`src/rtl/moving_sum_inverse_pkg.sv`:
```
// Shared types and defaults for the moving-sum decoder (moving_sum_inverse).
package moving_sum_inverse_types;

    localparam int DEFAULT_WIDTH = 8;
    localparam int DEFAULT_DEPTH = 16;
    localparam int DEFAULT_PTR_W = $clog2(DEFAULT_DEPTH);

    typedef logic signed [DEFAULT_WIDTH-1:0] sample_t;
    typedef sample_t                         hist_t [DEFAULT_DEPTH];
    typedef logic [DEFAULT_PTR_W-1:0]        ptr_t;

    // Pointer width for a given window length; never collapses to zero bits.
    function automatic int ptr_bits(input int depth);
        return (depth > 1) ? $clog2(depth) : 1;
    endfunction

endpackage

```
`src/rtl/moving_sum_inverse_hist.sv`:
```
// Ring buffer of recovered samples: one read and one write at the same slot,
// synchronous zeroing on reset or clear, write pointer kept internally.
module moving_sum_inverse_hist
    import moving_sum_inverse_types::*;
#(
    parameter  int WIDTH = DEFAULT_WIDTH,
    parameter  int DEPTH = DEFAULT_DEPTH,
    localparam int PW    = ptr_bits(DEPTH)
) (
    input  logic                    clk,
    input  logic                    rst,
    input  logic                    clear,
    input  logic                    wr_en,
    input  logic signed [WIDTH-1:0] wr_data,
    output logic signed [WIDTH-1:0] rd_data,
    output logic        [PW-1:0]    ptr
);

    logic signed [WIDTH-1:0] mem [DEPTH];

    // The slot about to be overwritten holds the sample from DEPTH accepts ago.
    assign rd_data = mem[ptr];

    always_ff @(posedge clk) begin
        if (rst || clear) begin
            for (int i = 0; i < DEPTH; i++) mem[i] <= '0;
            ptr <= '0;
        end else if (wr_en) begin
            mem[ptr] <= wr_data;
            ptr      <= ptr + PW'(1);
        end
    end

endmodule

```
`src/rtl/moving_sum_inverse.sv`:
```
// Moving-sum decoder: x[n] = y[n] - y[n-1] + x[n-DEPTH], one-cycle latency.
// Optional MOVING_SUM_INVERSE_STATS_EN adds sample_count and primed outputs.
module moving_sum_inverse
    import moving_sum_inverse_types::*;
#(
    parameter  int WIDTH = DEFAULT_WIDTH,
    parameter  int DEPTH = DEFAULT_DEPTH,
    localparam int PW    = ptr_bits(DEPTH)
) (
    input  logic                    system1000,
    input  logic                    system1000_rst,
    input  logic                    clear,
    input  logic                    in_valid,
    input  logic signed [WIDTH-1:0] in_sum,
    output logic                    out_valid,
    output logic signed [WIDTH-1:0] out_sample
`ifdef MOVING_SUM_INVERSE_STATS_EN
    ,
    output logic [15:0]             sample_count,
    output logic                    primed
`endif
);

    logic signed [WIDTH-1:0] prev_sum;
    logic signed [WIDTH-1:0] hist_rd;
    logic signed [WIDTH-1:0] x;
    logic        [PW-1:0]    hist_ptr;
    logic                    accept;

    assign accept = in_valid && !clear && !system1000_rst;

    // Modulo-2^WIDTH arithmetic; wrap is intentional and matches the encoder.
    assign x = in_sum - prev_sum + hist_rd;

    moving_sum_inverse_hist #(
        .WIDTH (WIDTH),
        .DEPTH (DEPTH)
    ) u_hist (
        .clk     (system1000),
        .rst     (system1000_rst),
        .clear   (clear),
        .wr_en   (accept),
        .wr_data (x),
        .rd_data (hist_rd),
        .ptr     (hist_ptr)
    );

    always_ff @(posedge system1000) begin
        if (system1000_rst || clear) begin
            prev_sum   <= '0;
            out_valid  <= 1'b0;
            out_sample <= '0;
        end else begin
            out_valid <= in_valid;
            if (in_valid) begin
                out_sample <= x;
                prev_sum   <= in_sum;
            end
        end
    end

`ifdef MOVING_SUM_INVERSE_STATS_EN
    always_ff @(posedge system1000) begin
        if (system1000_rst) begin
            sample_count <= '0;
        end else if (accept && sample_count != 16'hFFFF) begin
            sample_count <= sample_count + 16'd1;
        end
    end

    // The DEPTH-th accept since restart is the one writing the last slot.
    always_ff @(posedge system1000) begin
        if (system1000_rst || clear) begin
            primed <= 1'b0;
        end else if (accept && hist_ptr == PW'(DEPTH - 1)) begin
            primed <= 1'b1;
        end
    end
`else
    wire unused_ptr = ^hist_ptr;
`endif

endmodule

```
`config.mk`:
```
export PLATFORM = ihp-sg13g2
export DESIGN_NAME = moving_sum_inverse
export DESIGN_NICKNAME = d
export VERILOG_FILES = /design/src/rtl/moving_sum_inverse_pkg.sv /design/src/rtl/moving_sum_inverse_hist.sv /design/src/rtl/moving_sum_inverse.sv
export SDC_FILE = /design/constraint.sdc
export NUM_CORES = 1
export LEC_CHECK = 0
export ABC_AREA = 0
export BUFFER_PORTS_ARGS = -buffer_cell sg13g2_buf_4
export CAP_MARGIN = 20
export CORE_UTILIZATION = 55
export CTS_CLUSTER_DIAMETER = 200
export DETAILED_ROUTE_END_ITERATION = 16
export MAX_ROUTING_LAYER = Metal4
export PLACE_DENSITY = 0.75
export SETUP_SLACK_MARGIN = 0.3
export SLEW_MARGIN = 10
export SYNTH_ARGS = -nofsm -noshare
export SYNTH_HDL_FRONTEND = slang
export SYNTH_SLANG_ARGS = --single-unit
export TNS_END_PERCENT = 5
```
`constraint.sdc`:
```
create_clock -name system1000 -period 1.95 [get_ports system1000]
set_input_delay 0.39 -clock system1000 [delete_from_list [all_inputs] [get_ports system1000]]
set_output_delay 0.39 -clock system1000 [all_outputs]
set_load 0.01 [all_outputs]
```
`ihp-sg13g2_excerpts/config.mk`:
```
# Excerpt of ihp-sg13g2/config.mk
# A value set with ?= is a default, which the design's own settings replace.
export DONT_USE_CELLS += \
sg13g2_lgcp_1 \
sg13g2_sighold \
sg13g2_slgcp_1 \
sg13g2_dfrbp_2
export IO_PLACER_V ?= Metal2
export IO_PLACER_H ?= Metal3
export MIN_ROUTING_LAYER    ?= Metal2
export MAX_ROUTING_LAYER    ?= Metal5
```
`ihp-sg13g2_excerpts/tech.lef`:
```
# Excerpt of ihp-sg13g2/lef/sg13g2_tech.lef
LAYER Metal1
  TYPE ROUTING ;
  DIRECTION HORIZONTAL ;
  PITCH 0.42 ;
  WIDTH 0.16 ;
END Metal1
LAYER Metal2
  TYPE ROUTING ;
  DIRECTION VERTICAL ;
  PITCH 0.48 ;
  WIDTH 0.20 ;
END Metal2
LAYER Metal3
  TYPE ROUTING ;
  DIRECTION HORIZONTAL ;
  PITCH 0.42 ;
  WIDTH 0.20 ;
END Metal3
LAYER Metal4
  TYPE ROUTING ;
  DIRECTION VERTICAL ;
  PITCH 0.48 ;
  WIDTH 0.20 ;
END Metal4
LAYER Metal5
  TYPE ROUTING ;
  DIRECTION HORIZONTAL ;
  PITCH 0.42 ;
  WIDTH 0.20 ;
END Metal5
# Excerpt of ihp-sg13g2/lef/sg13g2_stdcell.lef
SITE CoreSite
  CLASS CORE ;
  SIZE 0.48 BY 3.78 ;
END CoreSite
```
`ihp-sg13g2_excerpts/setRC.tcl`:
```
# Excerpt of ihp-sg13g2/setRC.tcl
# Resistance in kohm and capacitance in pF, per um of wire. Final timing uses extracted values instead.
set_layer_rc -layer Metal2 -resistance 2.53519E-03 -capacitance 1.69121E-04
set_layer_rc -layer Metal3 -resistance 1.54329E-03 -capacitance 1.82832E-04
set_layer_rc -layer Metal4 -resistance 6.31424E-04 -capacitance 1.66454E-04
set_layer_rc -layer Metal5 -resistance 6.84051E-04 -capacitance 8.57431E-05
set_wire_rc -signal -resistance 2.07259E-03 -capacitance 1.73072E-04
set_wire_rc -clock -resistance 2.48603E-03 -capacitance 1.44812E-04
```
`ihp-sg13g2_excerpts/cells.lib`:
```
/* An excerpt, not the whole library; the values are those that the flow read. It holds, for a
   selection of cell families, the type with the most total area after synthesis (run 1). Some cells
   of the worst setup path after synthesis (run 1) are included. Delay tables are given for some
   arcs of that path, cut to the rows and columns near its slews and loads. Of an arc's conditions,
   only those that set its delay on the path are kept. The other tables are samples, cut to their
   first index points. Other cells, attributes and tables are omitted. */
/* ihp-sg13g2/lib/sg13g2_stdcell_typ_1p20V_25C.lib */
library (sg13g2_stdcell_typ_1p20V_25C) {
  delay_model : table_lookup;
  capacitive_load_unit (1,pf);
  leakage_power_unit : "1pW";
  time_unit : "1ns";
  voltage_unit : "1V";
  nom_temperature : 25;
  nom_voltage : 1.2;
  operating_conditions (sg13g2_stdcell_typ_1p20V_25C) {
    process : 1;
    temperature : 25;
    voltage : 1.2;
  }
  power_lut_template (POWER_7x7ds1) {
    variable_1 : input_transition_time;
    variable_2 : total_output_net_capacitance;
  }
  lu_table_template (TIMING_DELAY_7x7ds1) {
    variable_1 : input_net_transition;
    variable_2 : total_output_net_capacitance;
  }
  power_lut_template (passive_POWER_7x1ds1) {
    variable_1 : input_transition_time;
  }
  cell (sg13g2_a221oi_1) {
    area : 14.5152;
    pin (Y) {
      direction : "output";
      function : "!((A1*A2)+(B1*B2)+C1)";
      timing () {
        related_pin : "B2";
        timing_sense : negative_unate;
        timing_type : combinational;
        when : "(A1 * !A2 * B1 * !C1)";
        cell_rise (TIMING_DELAY_7x7ds1) {
          index_1 ("0.0186, 0.0966");
          index_2 ("0.001, 0.0234");
          values ( \
            "0.107336, 0.3069", \
            "0.136267, 0.33759" \
          );
        }
      }
    }
    pin (A1) {
      direction : "input";
      capacitance : 0.00296655;
    }
    pin (A2) {
      direction : "input";
      capacitance : 0.00300247;
    }
    pin (B1) {
      direction : "input";
      capacitance : 0.00292453;
    }
    pin (B2) {
      direction : "input";
      capacitance : 0.00302059;
    }
    pin (C1) {
      direction : "input";
      capacitance : 0.0028559;
    }
  }
  cell (sg13g2_buf_4) {
    area : 14.5152;
    pin (X) {
      direction : "output";
      function : "A";
      timing () {
        related_pin : "A";
        timing_sense : positive_unate;
        timing_type : combinational;
        cell_fall (TIMING_DELAY_7x7ds1) {
          index_1 ("0.0186, 0.0966, 0.174");
          index_2 ("0.001, 0.0936, 0.156");
          values ( \
            "0.0624446, 0.126646, 0.162059", \
            "0.0998451, 0.165055, 0.200625", \
            "0.124525, 0.191821, 0.227359" \
          );
        }
      }
    }
    pin (A) {
      direction : "input";
      capacitance : 0.00370215;
    }
  }
  cell (sg13g2_dfrbpq_1) {
    area : 48.9888;
    cell_leakage_power : 510.516;
    pin (Q) {
      direction : "output";
      function : "IQ";
    }
    pin (CLK) {
      direction : "input";
      capacitance : 0.00276968;
      internal_power () {
        rise_power (passive_POWER_7x1ds1) {
          index_1 ("0.0186, 0.0966, 0.174");
          values ( \
            "0.0110468, 0.0106605, 0.0106869" \
          );
        }
      }
    }
    pin (D) {
      direction : "input";
      capacitance : 0.00141962;
    }
    pin (RESET_B) {
      direction : "input";
      capacitance : 0.00508666;
    }
    ff (IQ,IQN) {
      clear : "RESET_B'";
      clocked_on : "CLK";
      next_state : "D";
    }
  }
  cell (sg13g2_mux4_1) {
    area : 38.1024;
    cell_leakage_power : 464.975;
    pin (X) {
      direction : "output";
      function : "(A0*(!S0*!S1))+(A1*(S0*!S1))+(A2*(!S0*S1))+(A3*(S0*S1))";
      timing () {
        related_pin : "A3";
        timing_sense : positive_unate;
        timing_type : combinational;
        cell_fall (TIMING_DELAY_7x7ds1) {
          index_1 ("0.0186, 0.0966");
          index_2 ("0.001, 0.0234, 0.039");
          values ( \
            "0.171646, 0.252591, 0.292632", \
            "0.202228, 0.283032, 0.323331" \
          );
        }
      }
      internal_power () {
        related_pin : "S1";
        rise_power (POWER_7x7ds1) {
          index_1 ("0.0186, 0.0966, 0.174");
          index_2 ("0.001, 0.0234, 0.039");
          values ( \
            "0.00743647, 0.00773567, 0.00778137", \
            "0.00772987, 0.00809227, 0.00811607", \
            "0.00800182, 0.00827592, 0.00834792" \
          );
        }
      }
    }
    pin (A0) {
      direction : "input";
      capacitance : 0.0027824;
    }
    pin (A1) {
      direction : "input";
      capacitance : 0.00275974;
    }
    pin (A2) {
      direction : "input";
      capacitance : 0.00278105;
    }
    pin (A3) {
      direction : "input";
      capacitance : 0.00284281;
    }
    pin (S0) {
      direction : "input";
      capacitance : 0.00824878;
    }
    pin (S1) {
      direction : "input";
      capacitance : 0.00501805;
    }
  }
  cell (sg13g2_nand4_1) {
    area : 10.8864;
    pin (Y) {
      direction : "output";
      function : "!(A*B*C*D)";
      timing () {
        related_pin : "C";
        timing_sense : negative_unate;
        timing_type : combinational;
        cell_rise (TIMING_DELAY_7x7ds1) {
          index_1 ("0.0186, 0.0966, 0.174, 0.3294");
          index_2 ("0.001, 0.0234");
          values ( \
            "0.0334166, 0.0978735", \
            "0.06469, 0.141592", \
            "0.0828102, 0.177369", \
            "0.107008, 0.234149" \
          );
        }
      }
    }
    pin (A) {
      direction : "input";
      capacitance : 0.00287103;
    }
    pin (B) {
      direction : "input";
      capacitance : 0.00301034;
    }
    pin (C) {
      direction : "input";
      capacitance : 0.00302907;
    }
    pin (D) {
      direction : "input";
      capacitance : 0.00299934;
    }
  }
  cell (sg13g2_o21ai_1) {
    area : 9.072;
    cell_leakage_power : 126.64;
    pin (Y) {
      direction : "output";
      function : "!((A1+A2)*B1)";
    }
    pin (A1) {
      direction : "input";
      capacitance : 0.00337155;
    }
    pin (A2) {
      direction : "input";
      capacitance : 0.0033406;
    }
    pin (B1) {
      direction : "input";
      capacitance : 0.00320963;
    }
  }
}
```
# Word-level counts from Yosys, hierarchy flattened
# Memories as Yosys holds them, arrays and structs flattened. A register that Yosys moved wholly into a read port is not among the register bits.
# Index checks and enable logic that the tools add are counted.
# totals
mem_bits_ro	0
latchBits	0
reg_bits	21
mem_bits_rw	128
memories	1
wordCells	24
output_inout_bits	9
# mem_list
name	words	word_bits	read_ports	rd_ports_with_merged_regs	wr	line	source
u_hist.mem	16	8	1	1	16	moving_sum_inverse_hist.sv:19	logic signed [WIDTH-1:0] mem [DEPTH];
# classes
eq_ne	0
shifts	0
muxes	10
multipliers	0
div	0
n_reduce_logical	6
n_bitwise	0
magnitude_cmp	0
n_addsub	3
# ops
op	count
$mux 4	3
$add 8x8->8	1
$mux 8	1
$reduce_or 8->1	1
$sub 8x8->8	1
$mux 1	6
$add 4x1->4 const B	1
$logic_and 1x1->1	2
$logic_not 1->1	2
$logic_or 1x1->1	1

# Logic depth before layout (Yosys ltp)
# Gate-level depths: netlist (run 1).
# depth
depth_word	8
depth_mapped	15
mapped_depth_nobuf	10

# Cells and area by module
# A second synthesis (run 1) with hierarchy kept.
# unflattened
cells_unflattened	761
area_unflattened_um2	15345.5
# modules_own_cells
module	cells_each	n_inst	area_each_um2
moving_sum_inverse_hist	564	1	12765.5
moving_sum_inverse	197	1	2580.0

# Worst setup path before layout (run 1)
# OpenSTA, ideal clock, no wires.
# synth_path
path_type	reg-to-reg
start	register (tool-made name)
end	register out_sample[7]
path_buffers	4
slack_ns	-0.122
setup_ns	0.127
required_time_ns	1.823
period_less_slack_ns	2.072
arrival_time_ns	1.945
path_stages_with_launch	15
path_cell_list	dfrbpq_1 > buf_16 > mux4_1 > mux4_1 > xnor2_1 > a21o_2 > nand3_1 > nand4_1 > nand4_1 > buf_4 > a221oi_1 > xnor2_1 > buf_8 > buf_16 > a21oi_2
# synth_lines
element	line	source
end signal, assigned	moving_sum_inverse.sv:52	out_sample <= '0;
end signal, assigned	moving_sum_inverse.sv:56	out_sample <= x;
end, declared	moving_sum_inverse.sv:16	output logic signed [WIDTH-1:0] out_sample

# Use of the excerpt's cells after synthesis (run 1)
# synth_cell_usage
cell_type	count	area_um2
dfrbpq_1	153	7495.3
mux4_1	39	1486.0
o21ai_1	127	1152.1
buf_4	7	101.6
a221oi_1	4	58.1
nand4_1	4	43.5
types not in the excerpt (29)	399	3853.7
total	733	14190.3

# Worst setup path after synthesis (run 1), arc by arc
# OpenSTA, ideal clock, no wires.
# synth_launch
path_type	reg-to-reg
launch_clk_at_ns	0.0000
# synth_path_arcs
cell_type	arc	edge_in_out	input_slew_ns	fanout	load_cap_pF	arc_delay_ns
dfrbpq_1	CLK to Q	rise to rise	0.0000	1	0.0173	0.1948
buf_16	A to X	rise to rise	0.0798	8	0.0632	0.0980
mux4_1	S0 to X	rise to fall	0.0322	1	0.0028	0.2082
mux4_1	A3 to X	fall to fall	0.0379	3	0.0114	0.2169
xnor2_1	A to Y	fall to rise	0.0643	3	0.0110	0.1305
a21o_2	A1 to X	rise to rise	0.1254	3	0.0090	0.1478
nand3_1	A to Y	rise to fall	0.0393	4	0.0141	0.1323
nand4_1	C to Y	fall to rise	0.1396	1	0.0031	0.0829
nand4_1	B to Y	rise to fall	0.0579	1	0.0036	0.1048
buf_4	A to X	fall to fall	0.0820	5	0.0169	0.1040
a221oi_1	B2 to Y	fall to rise	0.0300	1	0.0056	0.1531
xnor2_1	A to Y	rise to rise	0.1401	1	0.0087	0.1406
buf_8	A to X	rise to rise	0.1109	8	0.0420	0.1146
buf_16	A to X	rise to rise	0.0380	10	0.0379	0.0727
a21oi_2	A2 to Y	rise to fall	0.0243	1	0.0014	0.0437
# synth_capture
arrival_time_ns	1.9450
required_time_ns	1.8229
slack_ns	-0.1220

==> summary.md, run 1 <==
| Metric | Value |
|---|---|
| Mapped Area | `14200 µm²` |
| Largest cells by area after synthesis | `dfrbpq_1 (53%), mux4_1 (10%), o21ai_1 (8.1%), nand3_1 (7.7%), nand2_1 (2.9%)` |
| Worst reg2reg endpoint | `u_hist.mem[14][7]` |
| Setup Skew | `0.0138 ns` |
| Gate Count Post-Synth | `roughly 730` |
| Clk root buf | `buf_8` |
| H-tree Lvls | `5` |
| Synth area leader | `dfrbpq_1` |
| WS Path Type | `flop to flop` |
| Post-synthesis sequential area ratio | `between 50% and 60%` |
| Final setup TNS | `-28.07 ns` |
| PnR worst setup slack | `-0.505 ns` |
| Power Dens Cells | `481 nW/µm²` |
| Area of the multi-input gates | `~5800 µm²` |
| Post-Syn Area per Cell | `19.4 µm²` |
| Area growth, synth to finish | `31.1%` |
| Chip height | `196 µm` |
| Fraction of layout cells with a size suffix above 1 | `14.1%` |
| Core area | `roughly 25000 µm²` |
| R2R Setup Slk | `-0.50 ns` |
| Req. time, crit path | `between 2 and 2.5 ns` |
| Drt total wl | `29400 µm` |
| Gpl congestion | `0.592` |
| Drt first-iter violations | `402` |
| Total GRT Usage | `14.3%` |
| Synth warnings | `1` |
| Compound-Gate Fraction of Synth Area | `11.2%` |
| Hold Buf Count CTS | `0` |
| CP startpoint kind | `flop` |
| Final Cycle Share | `126%` |
| Measured slew at the worst slew-check pin | `0.493 ns` |
| Worst-path clk slew | `0.03 ns` |
| Detail-routed via count per cell | `6.16` |
| Outcome | `finished with violations` |
| HP Start | `in_sum[7]` |
| Xor/xnor share of the synthesized area | `2.97%` |
| Largest family of logic cells by synthesized area | `simple AND/OR/NAND/NOR gates` |
| First-pass GRT wire length | `46200 µm` |
| Clock Sinks | `153` |
| Failing checks | `max-fanout violations, negative setup slack` |
| Max_cap viols | `0` |
| Num CTS Buffers | `49` |
| Post-synth top area share | `between 50% and 60%` |
| Diodes inserted | `0` |
| Final Hold Fails | `0` |
| Setup-failing EPs final | `80` |
| Slew HR | `80.3%` |
| Fraction of the mapped netlist area in simple logic gates | `around 15%` |
| Starting Density | `about 56%` |
| Count of cell types in the netlist | `35` |
| Vias | `6890` |
| Clk buf depth | `3` |
| Hold Crit Class | `input port to flop` |
| Clk Latency, worst-skew pair | `0.38 ns` |
| Port bufs | `20` |
| DR DRC count | `0` |
| Largest net degree at the start of global routing | `17` |
| Die W | `196 µm` |
| Final core occ | `73.1%` |
| WHS Path Cells | `3` |
| RSZ-0062 raised after global routing | `true` |
| Max IR drop VDD | `5.87 mV` |
| Placement Rows | `42` |
| Dpl hpwl | `about 21000 µm` |
| CP endpoint kind | `flop` |
| FMAX | `0.407 GHz` |
| Number of global-route vias before repair | `6723` |
| Final min period | `between 2 and 2.5 ns` |
| CTS tree | `done` |
| Max Slew Vio Count | `0` |
| Drt pass-1 iters | `4` |
| Fillcell total | `1013` |
| Ports | `21` |
| CP arrival | `2.71 ns` |
| Max-fanout violation count | `1` |
| Synth Register Bits | `about 150` |
| Total grt overflow | `0` |
| Detailed-route wire length per cell | `26.3 µm` |
| Worst Path Max Fanout | `7` |
| Post-synthesis mux area share | `11.1%` |
| Register area | `7500 µm²` |
| Initial antenna violation count | `0` |
| R2R depth | `15` |
| Static Leak | `580 nW` |
| Die ar. | `38300 µm²` |
| # Taps | `0` |
| NumNets Final | `~1100` |
| Post-DRT Antenna Nets | `0` |
| Worst hold path endpoint | `prev_sum[7]` |
through the flow:
stage	setup WS [ns]	std cells	hold WS (ns)	total power, mW	cell area (µm²)
5_1_grt	-0.569	1119	0.162	9.19	18600
2_1_floorplan	-0.0501	885	0.262	4.95	15300
6_report	-0.505	1119	0.206	8.96	18600
3_3_place_gp	-0.393	1042	0.275	5.19	16600
3_5_place_dp	-0.450	1042	0.280	5.21	16600
4_1_cts	-0.382	1114	0.190	8.89	18500
placed cells by master, fill, tap and decap left out, drive strengths merged:
| cell | netlist | final |
|---|---|---|
| and3 | 2 | 2 |
| inv | 18 | 25 |
| and4 | 1 | 1 |
| tiehi | 1 | 153 |
| a21o | 2 | 2 |
| o21ai | 127 | 127 |
| nand3 | 120 | 120 |
| xnor2 | 22 | 22 |
| dfrbpq | 153 | 153 |
| nand2 | 57 | 57 |
| buf | 72 | 299 |
| nor2b | 4 | 4 |
| or2 | 4 | 4 |
| mux4 | 39 | 39 |
| a221oi | 4 | 4 |
| nand4 | 4 | 4 |
| a21oi | 35 | 35 |
| and2 | 6 | 6 |
| nor2 | 23 | 23 |
| nor4 | 7 | 7 |
| nor3 | 3 | 3 |
| xor2 | 7 | 7 |
| or3 | 1 | 1 |
| mux2 | 5 | 5 |
| a22oi | 2 | 2 |
| nand2b | 14 | 14 |
worst max path at each step:
stage                   endpoint  start  slack [ns]  cells past startpoint
3_5_place_dp    u_hist.mem[8][7]   flop       -0.45                     13
3_3_place_gp    u_hist.mem[8][7]   flop       -0.39                     13
2_1_floorplan      out_sample[7]   flop       -0.05                     14
6_report       u_hist.mem[14][7]   flop       -0.50                     15
4_1_cts         u_hist.mem[7][4]   flop       -0.38                     14
5_1_grt         u_hist.mem[3][7]   flop       -0.57                     15
cells by family (layout without fill, tap and decap cells):
group / Yosys count / count (layout)
muxes: 44 / 44
and+or+nand+nor: 246 / 246
AOI/OAI and AO/OA: 170 / 170
DFF: 153 / 153
xor gates and xnor gates: 29 / 29
buffers and inverters: 90 / 324
other: 1 / 153
sequential cells by signal, summed over array words and instances, names as in the netlist, named ones only:
register,count
u_hist.mem,128
out_sample,8
prev_sum,8
u_hist.ptr,4
out_valid,1
timing repair:
item / in CTS / in global routing
setup buffers: 15 / 5
pin swaps: 46 / 29
setup endpoints to repair: 120 / 131
gates resized for setup: 43 / 9
synthesized netlist by cell type:
cell type,instances
nor2_1,23
dfrbpq_1,153
a21o_1,1
buf_1,53
a21o_2,1
and2_1,6
a22oi_1,2
a21oi_1,33
nand2b_1,14
a21oi_2,2
nand3_1,120
tiehi,1
buf_2,1
inv_1,18
and4_2,1
nor3_1,3
buf_16,5
nand2_1,56
nand2_2,1
a221oi_1,4
mux2_1,5
or2_2,1
mux4_1,39
nor4_1,6
or2_1,3
nand4_1,4
and3_1,2
nor2b_1,4
nor4_2,1
xnor2_1,22
xor2_1,7
or3_1,1
o21ai_1,127
buf_4,7
buf_8,6
report_power, final:
group	switching [mW]	total [mW]	internal, mW
clock	1.10	3.55	2.45
sequential	0.0165	4.32	4.30
combinational	0.551	1.09	0.543
layer usage:
| metal | vias up | wire length [µm] | GRT usage [%] |
|---|---|---|---|
| Metal2 | 3211 | 16000 | 28.1 |
| Metal3 | 282 | 11700 | 14.5 |
| Metal5 | - | 0 | - |
| Metal1 | 3397 | - | - |
| Metal4 | 0 | 1690 | 0.371 |
final cells by class:
| class | instances | share of cell area [%] |
|---|---|---|
| Sequential cell | 153 | 40.3 |
| Multi-Input combinational cell | 489 | 31.2 |
| Timing Repair Buffer | 249 | 13.6 |
| Clock buffer | 50 | 8.12 |
| Tie cell | 153 | 5.97 |
| Inverter | 18 | 0.527 |
| Clock inverter | 7 | 0.205 |
worst max-delay path, stage by stage, from the launching register on:
cell and delay, ns:
dfrbpq_2 0.26, buf_2 0.12, mux4_1 0.21, mux4_1 0.23, xnor2_1 0.12, or3_1 0.12, nand4_1 0.20, buf_1 0.12
nand3_1 0.05, nand4_1 0.14, buf_4 0.12, a221oi_1 0.16, xnor2_1 0.13, buf_2 0.15, buf_2 0.11, o21ai_1 0.07
Power figures use the tool's default switching activity.
==> inputs of run 2 (changes only) <==
BUFFER_PORTS_ARGS = -buffer_cell sg13g2_buf_2   (was -buffer_cell sg13g2_buf_4)
SKIP_CTS_REPAIR_TIMING = 1   (was not set)
==> run 2 against run 1 <==
  * The flow still finishes with violations (max-fanout violations, negative setup slack)
  * Non-clock buffer count down 28
  * Largest power group unchanged
  * First-iteration DRC count increased by 4.2%
  * Total power down 0.59%
  * Flip-flop and latch count unchanged
  * Die area unchanged
  * Sequential power about the same
  * Via count shrank 3.5%
==> summary.md, run 2 (synthesized netlist as in run 1, its figures left out) <==
| Metric | Value |
|---|---|
| Vias | `6652 (-3.5%)` |
| WS Path Type | `flop to flop` |
| CP max-delay cell | `dfrbpq_2` |
| Req. time, crit path | `2.17 ns (-0.03 ns)` |
| Initial antenna violation count | `0 (unchanged)` |
| CTS tree | `done` |
| Max IR drop VDD | `7.37 mV (+26%)` |
| Power Dens Cells | `491 nW/µm² (+2.1%)` |
| WHS Path Cells | `3 (unchanged)` |
| NumNets Final | `1097 (-2.5%)` |
| Total power | `8.90 mW (-0.59%)` |
| Placed instance count | `1024 (-1.7%)` |
| Outcome | `finished with violations` |
| Commonest non-fill, non-tap cell in the layout | `buf_1` |
| Setup-failing EPs final | `68 (-15%)` |
| Drt first-iter violations | `419 (+4.2%)` |
| Placement Cell Area | `16300 µm² (-1.6%)` |
| Dpl hpwl | `20500 µm (-2.6%)` |
| Hold slack final | `0.211 ns (+0.00420 ns)` |
| Largest net degree at the start of global routing | `17 (unchanged)` |
| Final core occ | `71.2% (-1.9 points)` |
| Number of global-route vias before repair | `6656 (-1.0%)` |
| Worst reg2reg endpoint | `u_hist.mem[5][7]` |
| Clock Sinks | `153 (unchanged)` |
| Wire length on Metal2 | `15300 µm (-4.8%)` |
| Die ar. | `38300 µm² (unchanged)` |
| Fraction of layout cells with a size suffix above 1 | `11.9% (-2.2 points)` |
| Worst Path Max Fanout | `8 (+1)` |
| Ports | `21 (unchanged)` |
| Worst-path clk slew | `0.03 ns (about the same)` |
| PnR worst setup slack | `-0.365 ns (+0.140 ns)` |
| Detailed-route wire length per cell | `26.0 µm (-1.0%)` |
| CP startpoint kind | `flop` |
| CP Cell Sequence | `buf_8 -> mux4_1 -> mux4_1 -> xnor2_1 -> a21o_2 -> nand4_1 -> buf_2 -> nand3_1 -> nand4_1 -> buf_1 -> a221oi_1 -> xnor2_1 -> buf_8 -> buf_16 -> o21ai_1` |
| Drt pass-1 iters | `4 (unchanged)` |
| Port bufs | `20 (unchanged)` |
| HP Start | `in_sum[7]` |
| Final min period | `2.31 ns (-0.140 ns)` |
| Max reg flops | `128 (unchanged)` |
| Detail-routed via count per cell | `6.09 (-1.1%)` |
| CP arrival | `2.53 ns (-0.18 ns)` |
| CP endpoint kind | `flop` |
| Total GRT Usage | `13.6% (-0.79 points)` |
| Critical path's largest stage delay | `0.26 ns (about the same)` |
| WP depth | `15 (unchanged)` |
| Clk buf depth | `3 (unchanged)` |
| Max-fanout violation count | `1 (unchanged)` |
| Metal3 routed WL | `12100 µm (+2.9%)` |
| Gpl congestion | `0.588 (-0.73%)` |
| H-tree Lvls | `5 (unchanged)` |
| Metal4 routed wirelength | `1110 µm (-34%)` |
| Highest-count cells in the layout ignoring fill and taps | `buf_1 (158), tiehi (153), dfrbpq_1 (149)` |
| Total grt overflow | `0 (unchanged)` |
| R2R depth | `15 (unchanged)` |
| Diodes inserted | `0 (unchanged)` |
| Die W | `196 µm (unchanged)` |
| Biggest regs | `u_hist.mem (128), out_sample (8), prev_sum (8)` |
| Post-DRT Antenna Nets | `0 (unchanged)` |
| Measured slew at the worst slew-check pin | `0.422 ns (-0.0709 ns)` |
| RSZ-0062 raised after global routing | `true` |
| Num CTS Buffers | `49 (unchanged)` |
| Max Slew Vio Count | `0 (unchanged)` |
| Worst Path Buf+Inv | `5 (unchanged)` |
| Fin cells | `1092 (-2.4%)` |
| FMAX | `0.432 GHz (+6.0%)` |
| Top reg by flops | `u_hist.mem` |
| Max_cap viols | `0 (unchanged)` |
| Area growth, synth to finish | `27.7%` |
| Drt total wl | `28400 µm (-3.4%)` |
| Clk root buf | `buf_8` |
| DR DRC count | `0 (unchanged)` |
| Slew HR | `83.2% (+2.8 points)` |
| Final Cycle Share | `119% (-7.2 points)` |
| Clk Latency, worst-skew pair | `0.37 ns (about the same)` |
| Placement Rows | `42 (unchanged)` |
| Fin area | `18100 µm² (-2.6%)` |
| R2R Setup Slk | `-0.36 ns (+0.14 ns)` |
| Failing checks | `max-fanout violations, negative setup slack` |
| Final Hold Fails | `0 (unchanged)` |
| Hold Crit Class | `input port to flop` |
| Setup Skew | `0.0102 ns (-0.00361 ns)` |
| # Taps | `0 (unchanged)` |
| Starting Density | `55.8% (unchanged)` |
| Chip height | `196 µm (unchanged)` |
| Worst hold path endpoint | `prev_sum[7]` |
| Critical path's top delay family | `buffers and inverters` |
| Core area | `25500 µm² (unchanged)` |
| First-pass GRT wire length | `44200 µm (-4.3%)` |
| Static Leak | `598 nW (+3.2%)` |
==> run 2: cell types whose count changed in the layout (fill, tap and decap cells not counted), moves of 6 or more <==
cell,previous run,this run
buf_2,30,38
buf_1,165,158
buf_4,32,10
buf_8,53,47
==> run 2: stage by stage <==
step	setup slack [ns]	setup TNS, ns
finish	-0.365	-18.60
global route	-0.472	-26.24
CTS	-0.424	-22.50
detailed placement	-0.422	-20.89
global placement	-0.287	-16.07
floorplan	-0.0501	-0.932
==> run 2: final cells by class <==
cell class / instances / area [µm²]
clock inverter: 7 / 38.1
sequential: 153 / 7500
clock buffer: 51 / 1520
multi-input combinational: 489 / 5760
timing repair buffer: 221 / 2090
fill: 1057 / 7340
tie: 153 / 1110
inverter: 18 / 98.0
==> run 2: tightest hold or removal path, delay by kind of cell <==
family / cells / cell delay, ns
and+or+nand+nor: 1 / 0.03
buffers and inverters: 1 / 0.07
AOI/OAI and AO/OA: 1 / 0.05
==> run 2: worst max path at each step <==
stage                       end  slack (ns)
2_1_floorplan     out_sample[7]       -0.05
3_3_place_gp   u_hist.mem[9][5]       -0.29
3_5_place_dp   u_hist.mem[8][5]       -0.42
4_1_cts        u_hist.mem[8][5]       -0.42
5_1_grt        u_hist.mem[5][7]       -0.47
6_report       u_hist.mem[5][7]       -0.36
==> run 2: metal layers <==
layer	GRT usage (%)	vias to the layer above	part of all wire, %
Metal1	-	3348	-
Metal2	25.4	3092	54
Metal4	0.151	0	3.9
Metal5	-	-	0
Metal3	14.8	212	42
==> run 2: power breakdown <==
part | switching (mW) | internal (mW)
Clock | 1.09 | 2.45
Combinational | 0.536 | 0.505
Sequential | 0.0161 | 4.30
Total | 1.64 | 7.26
==> inputs of run 3 (changes only) <==
CORE_MARGIN = 24   (was not set)
==> run 3 against run 2 <==
  * The flow still finishes with violations (max-fanout violations, negative setup slack)
  * First-iteration DRC count fell by 8.1%
  * Core utilization grew 1.6 points
  * Sequential share of layout area is 0.084 points higher
  * Clock skew increased by 0.0020 ns
  * Total power is 0.64% lower
  * Critical path type unchanged
  * Critical endpoint is now u_hist.mem[6][7]
==> summary.md, run 3 (synthesized netlist as in run 1, its figures left out) <==
| Metric | Value |
|---|---|
| Gpl congestion | `0.591 (+0.60%)` |
| FMAX | `0.420 GHz (-2.7%)` |
| Setup Skew | `0.0122 ns (+0.00197 ns)` |
| Worst Path Buf+Inv | `3 (-2)` |
| H-tree Lvls | `5 (unchanged)` |
| NumNets Final | `1085 (-1.1%)` |
| WS Path Type | `flop to flop` |
| CP endpoint kind | `flop` |
| CTS tree | `done` |
| Setup-failing EPs final | `82 (+21%)` |
| Clk root buf | `buf_8` |
| Measured slew at the worst slew-check pin | `0.494 ns (+0.0717 ns)` |
| Total GRT Usage | `12.8% (-0.75 points)` |
| Die ar. | `43500 µm² (+14%)` |
| CP max-delay cell | `dfrbpq_2` |
| CP Cell Sequence | `mux4_1 -> mux4_1 -> buf_1 -> o21ai_1 -> and2_1 -> a21oi_1 -> nor2_1 -> a221oi_1 -> a221oi_1 -> xnor2_1 -> buf_2 -> buf_8 -> o21ai_1` |
| Num CTS Buffers | `49 (unchanged)` |
| Clock Sinks | `153 (unchanged)` |
| Port bufs | `20 (unchanged)` |
| Biggest regs | `u_hist.mem (128), out_sample (8), prev_sum (8)` |
| CP arrival | `2.60 ns (+0.07 ns)` |
| Die W | `209 µm (+6.6%)` |
| Drt first-iter violations | `385 (-8.1%)` |
| Hold Crit Class | `input port to flop` |
| Ports | `21 (unchanged)` |
| Critical path's top delay family | `compound AO/OA/AOI/OAI gates` |
| Slew HR | `80.3% (-2.9 points)` |
| Total grt overflow | `0 (unchanged)` |
| Top reg by flops | `u_hist.mem` |
| Chip height | `209 µm (+6.6%)` |
| Highest-count cells in the layout ignoring fill and taps | `tiehi (153), dfrbpq_1 (151), buf_1 (143)` |
| Initial antenna violation count | `0 (unchanged)` |
| Detailed-route wire length per cell | `27.5 µm (+5.8%)` |
| Clk Latency, worst-skew pair | `0.37 ns (about the same)` |
| Max-fanout violation count | `1 (unchanged)` |
| Placement Rows | `41 (-2.4%)` |
| Detail-routed via count per cell | `6.23 (+2.3%)` |
| Req. time, crit path | `2.17 ns (about the same)` |
| Final Hold Fails | `0 (unchanged)` |
| Area growth, synth to finish | `27.3%` |
| Number of global-route vias before repair | `6669 (+0.20%)` |
| Max_cap viols | `0 (unchanged)` |
| Final core occ | `72.7% (+1.6 points)` |
| Dpl hpwl | `21200 µm (+3.5%)` |
| RSZ-0062 raised after global routing | `true` |
| Diodes inserted | `0 (unchanged)` |
| Static Leak | `566 nW (-5.5%)` |
| Worst Path Max Fanout | `8 (unchanged)` |
| Final Cycle Share | `122% (+3.3 points)` |
| Failing checks | `max-fanout violations, negative setup slack` |
| Core area | `24800 µm² (-2.4%)` |
| Pre-CTS setup slack | `-0.409 ns (+0.0127 ns)` |
| Commonest non-fill, non-tap cell in the layout | `tiehi` |
| Fraction of layout cells with a size suffix above 1 | `12.7% (+0.79 points)` |
| Total power | `8.85 mW (-0.64%)` |
| Starting Density | `57.1% (+1.4 points)` |
| Power Dens Cells | `490 nW/µm² (-0.39%)` |
| Outcome | `finished with violations` |
| Post-DRT Antenna Nets | `0 (unchanged)` |
| Critical path's largest stage delay | `0.28 ns (+0.02 ns)` |
| Max reg flops | `128 (unchanged)` |
| Final min period | `2.38 ns (+0.0643 ns)` |
| Vias | `6727 (+1.1%)` |
| Hold slack final | `0.205 ns (-0.00531 ns)` |
| Worst-path clk slew | `0.03 ns (about the same)` |
| Max Slew Vio Count | `0 (unchanged)` |
| First-pass GRT wire length | `46600 µm (+5.5%)` |
| CP startpoint kind | `flop` |
| PnR worst setup slack | `-0.429 ns (-0.0643 ns)` |
| Drt pass-1 iters | `5 (+1)` |
| Drt total wl | `29700 µm (+4.5%)` |
| Max IR drop VDD | `7.44 mV (+0.91%)` |
| Largest net degree at the start of global routing | `17 (unchanged)` |
| Clk buf depth | `3 (unchanged)` |
| DR DRC count | `0 (unchanged)` |
| # Taps | `0 (unchanged)` |
-- run 3: cell count changes in the layout (fill, tap and decap cells not counted), moves of 2 or more --
cell,change
buf_1,-15
dfrbpq_1,+2
dfrbpq_2,-2
nand2_1,-5
nand2_2,+5
-- run 3: path summary, 6_finish.rpt --
check	from	endpoint	slack [ns]	depth (start not counted)
hold reg to reg	u_hist.mem[2][7]	u_hist.mem[2][7]	0.29	2
hold / removal	in_sum[7]	prev_sum[7]	0.21	3
setup reg to reg	flop	u_hist.mem[6][7]	-0.43	13
setup / recovery	flop	u_hist.mem[6][7]	-0.43	13
-- run 3: worst reg2reg max path: cells and delay by family, from the launching register on --
kind / cells / stage delay [ns]
xor gates and xnor gates: 1 / 0.16
and+or+nand+nor: 2 / 0.27
muxes: 2 / 0.52
AOI/OAI and AO/OA: 5 / 0.67
buffers and inverters: 3 / 0.34
DFF: 1 / 0.28
-- run 3: final cells by class --
type                    count  area, µm²
repair buffers            209       2020
flip-flops and latches    153       7500
multi-input cells         489       5800
clock buffers              50       1510
fillers                  1010       6770
clock inverters             7       38.1
inverters                  18       98.0
tie cells                 153       1110
-- run 3: where the power goes --
group	internal (mW)	switching, mW
Clock	2.45	1.09
Combinational	0.467	0.526
Sequential	4.30	0.0167
Total	7.21	1.63
-- run 3: metrics by stage --
| stage | setup TNS, ns | instances | cell area, µm² |
|---|---|---|---|
| 2_1_floorplan | -0.932 | 885 | 15300 |
| 3_3_place_gp | -15.06 | 1017 | 16300 |
| 3_5_place_dp | -23.97 | 1017 | 16300 |
| 4_1_cts | -24.58 | 1074 | 17900 |
| 5_1_grt | -32.40 | 1079 | 18100 |
| 6_report | -23.25 | 1079 | 18100 |
-- run 3: routing by layer --
metal	share of wire, %	vias up	track usage, %	wire (µm)
Metal3	41	270	13.5	12200
Metal2	53	3139	23.9	15700
Metal1	-	3318	-	-
Metal4	6.0	0	0.820	1790
Metal5	0	-	-	0
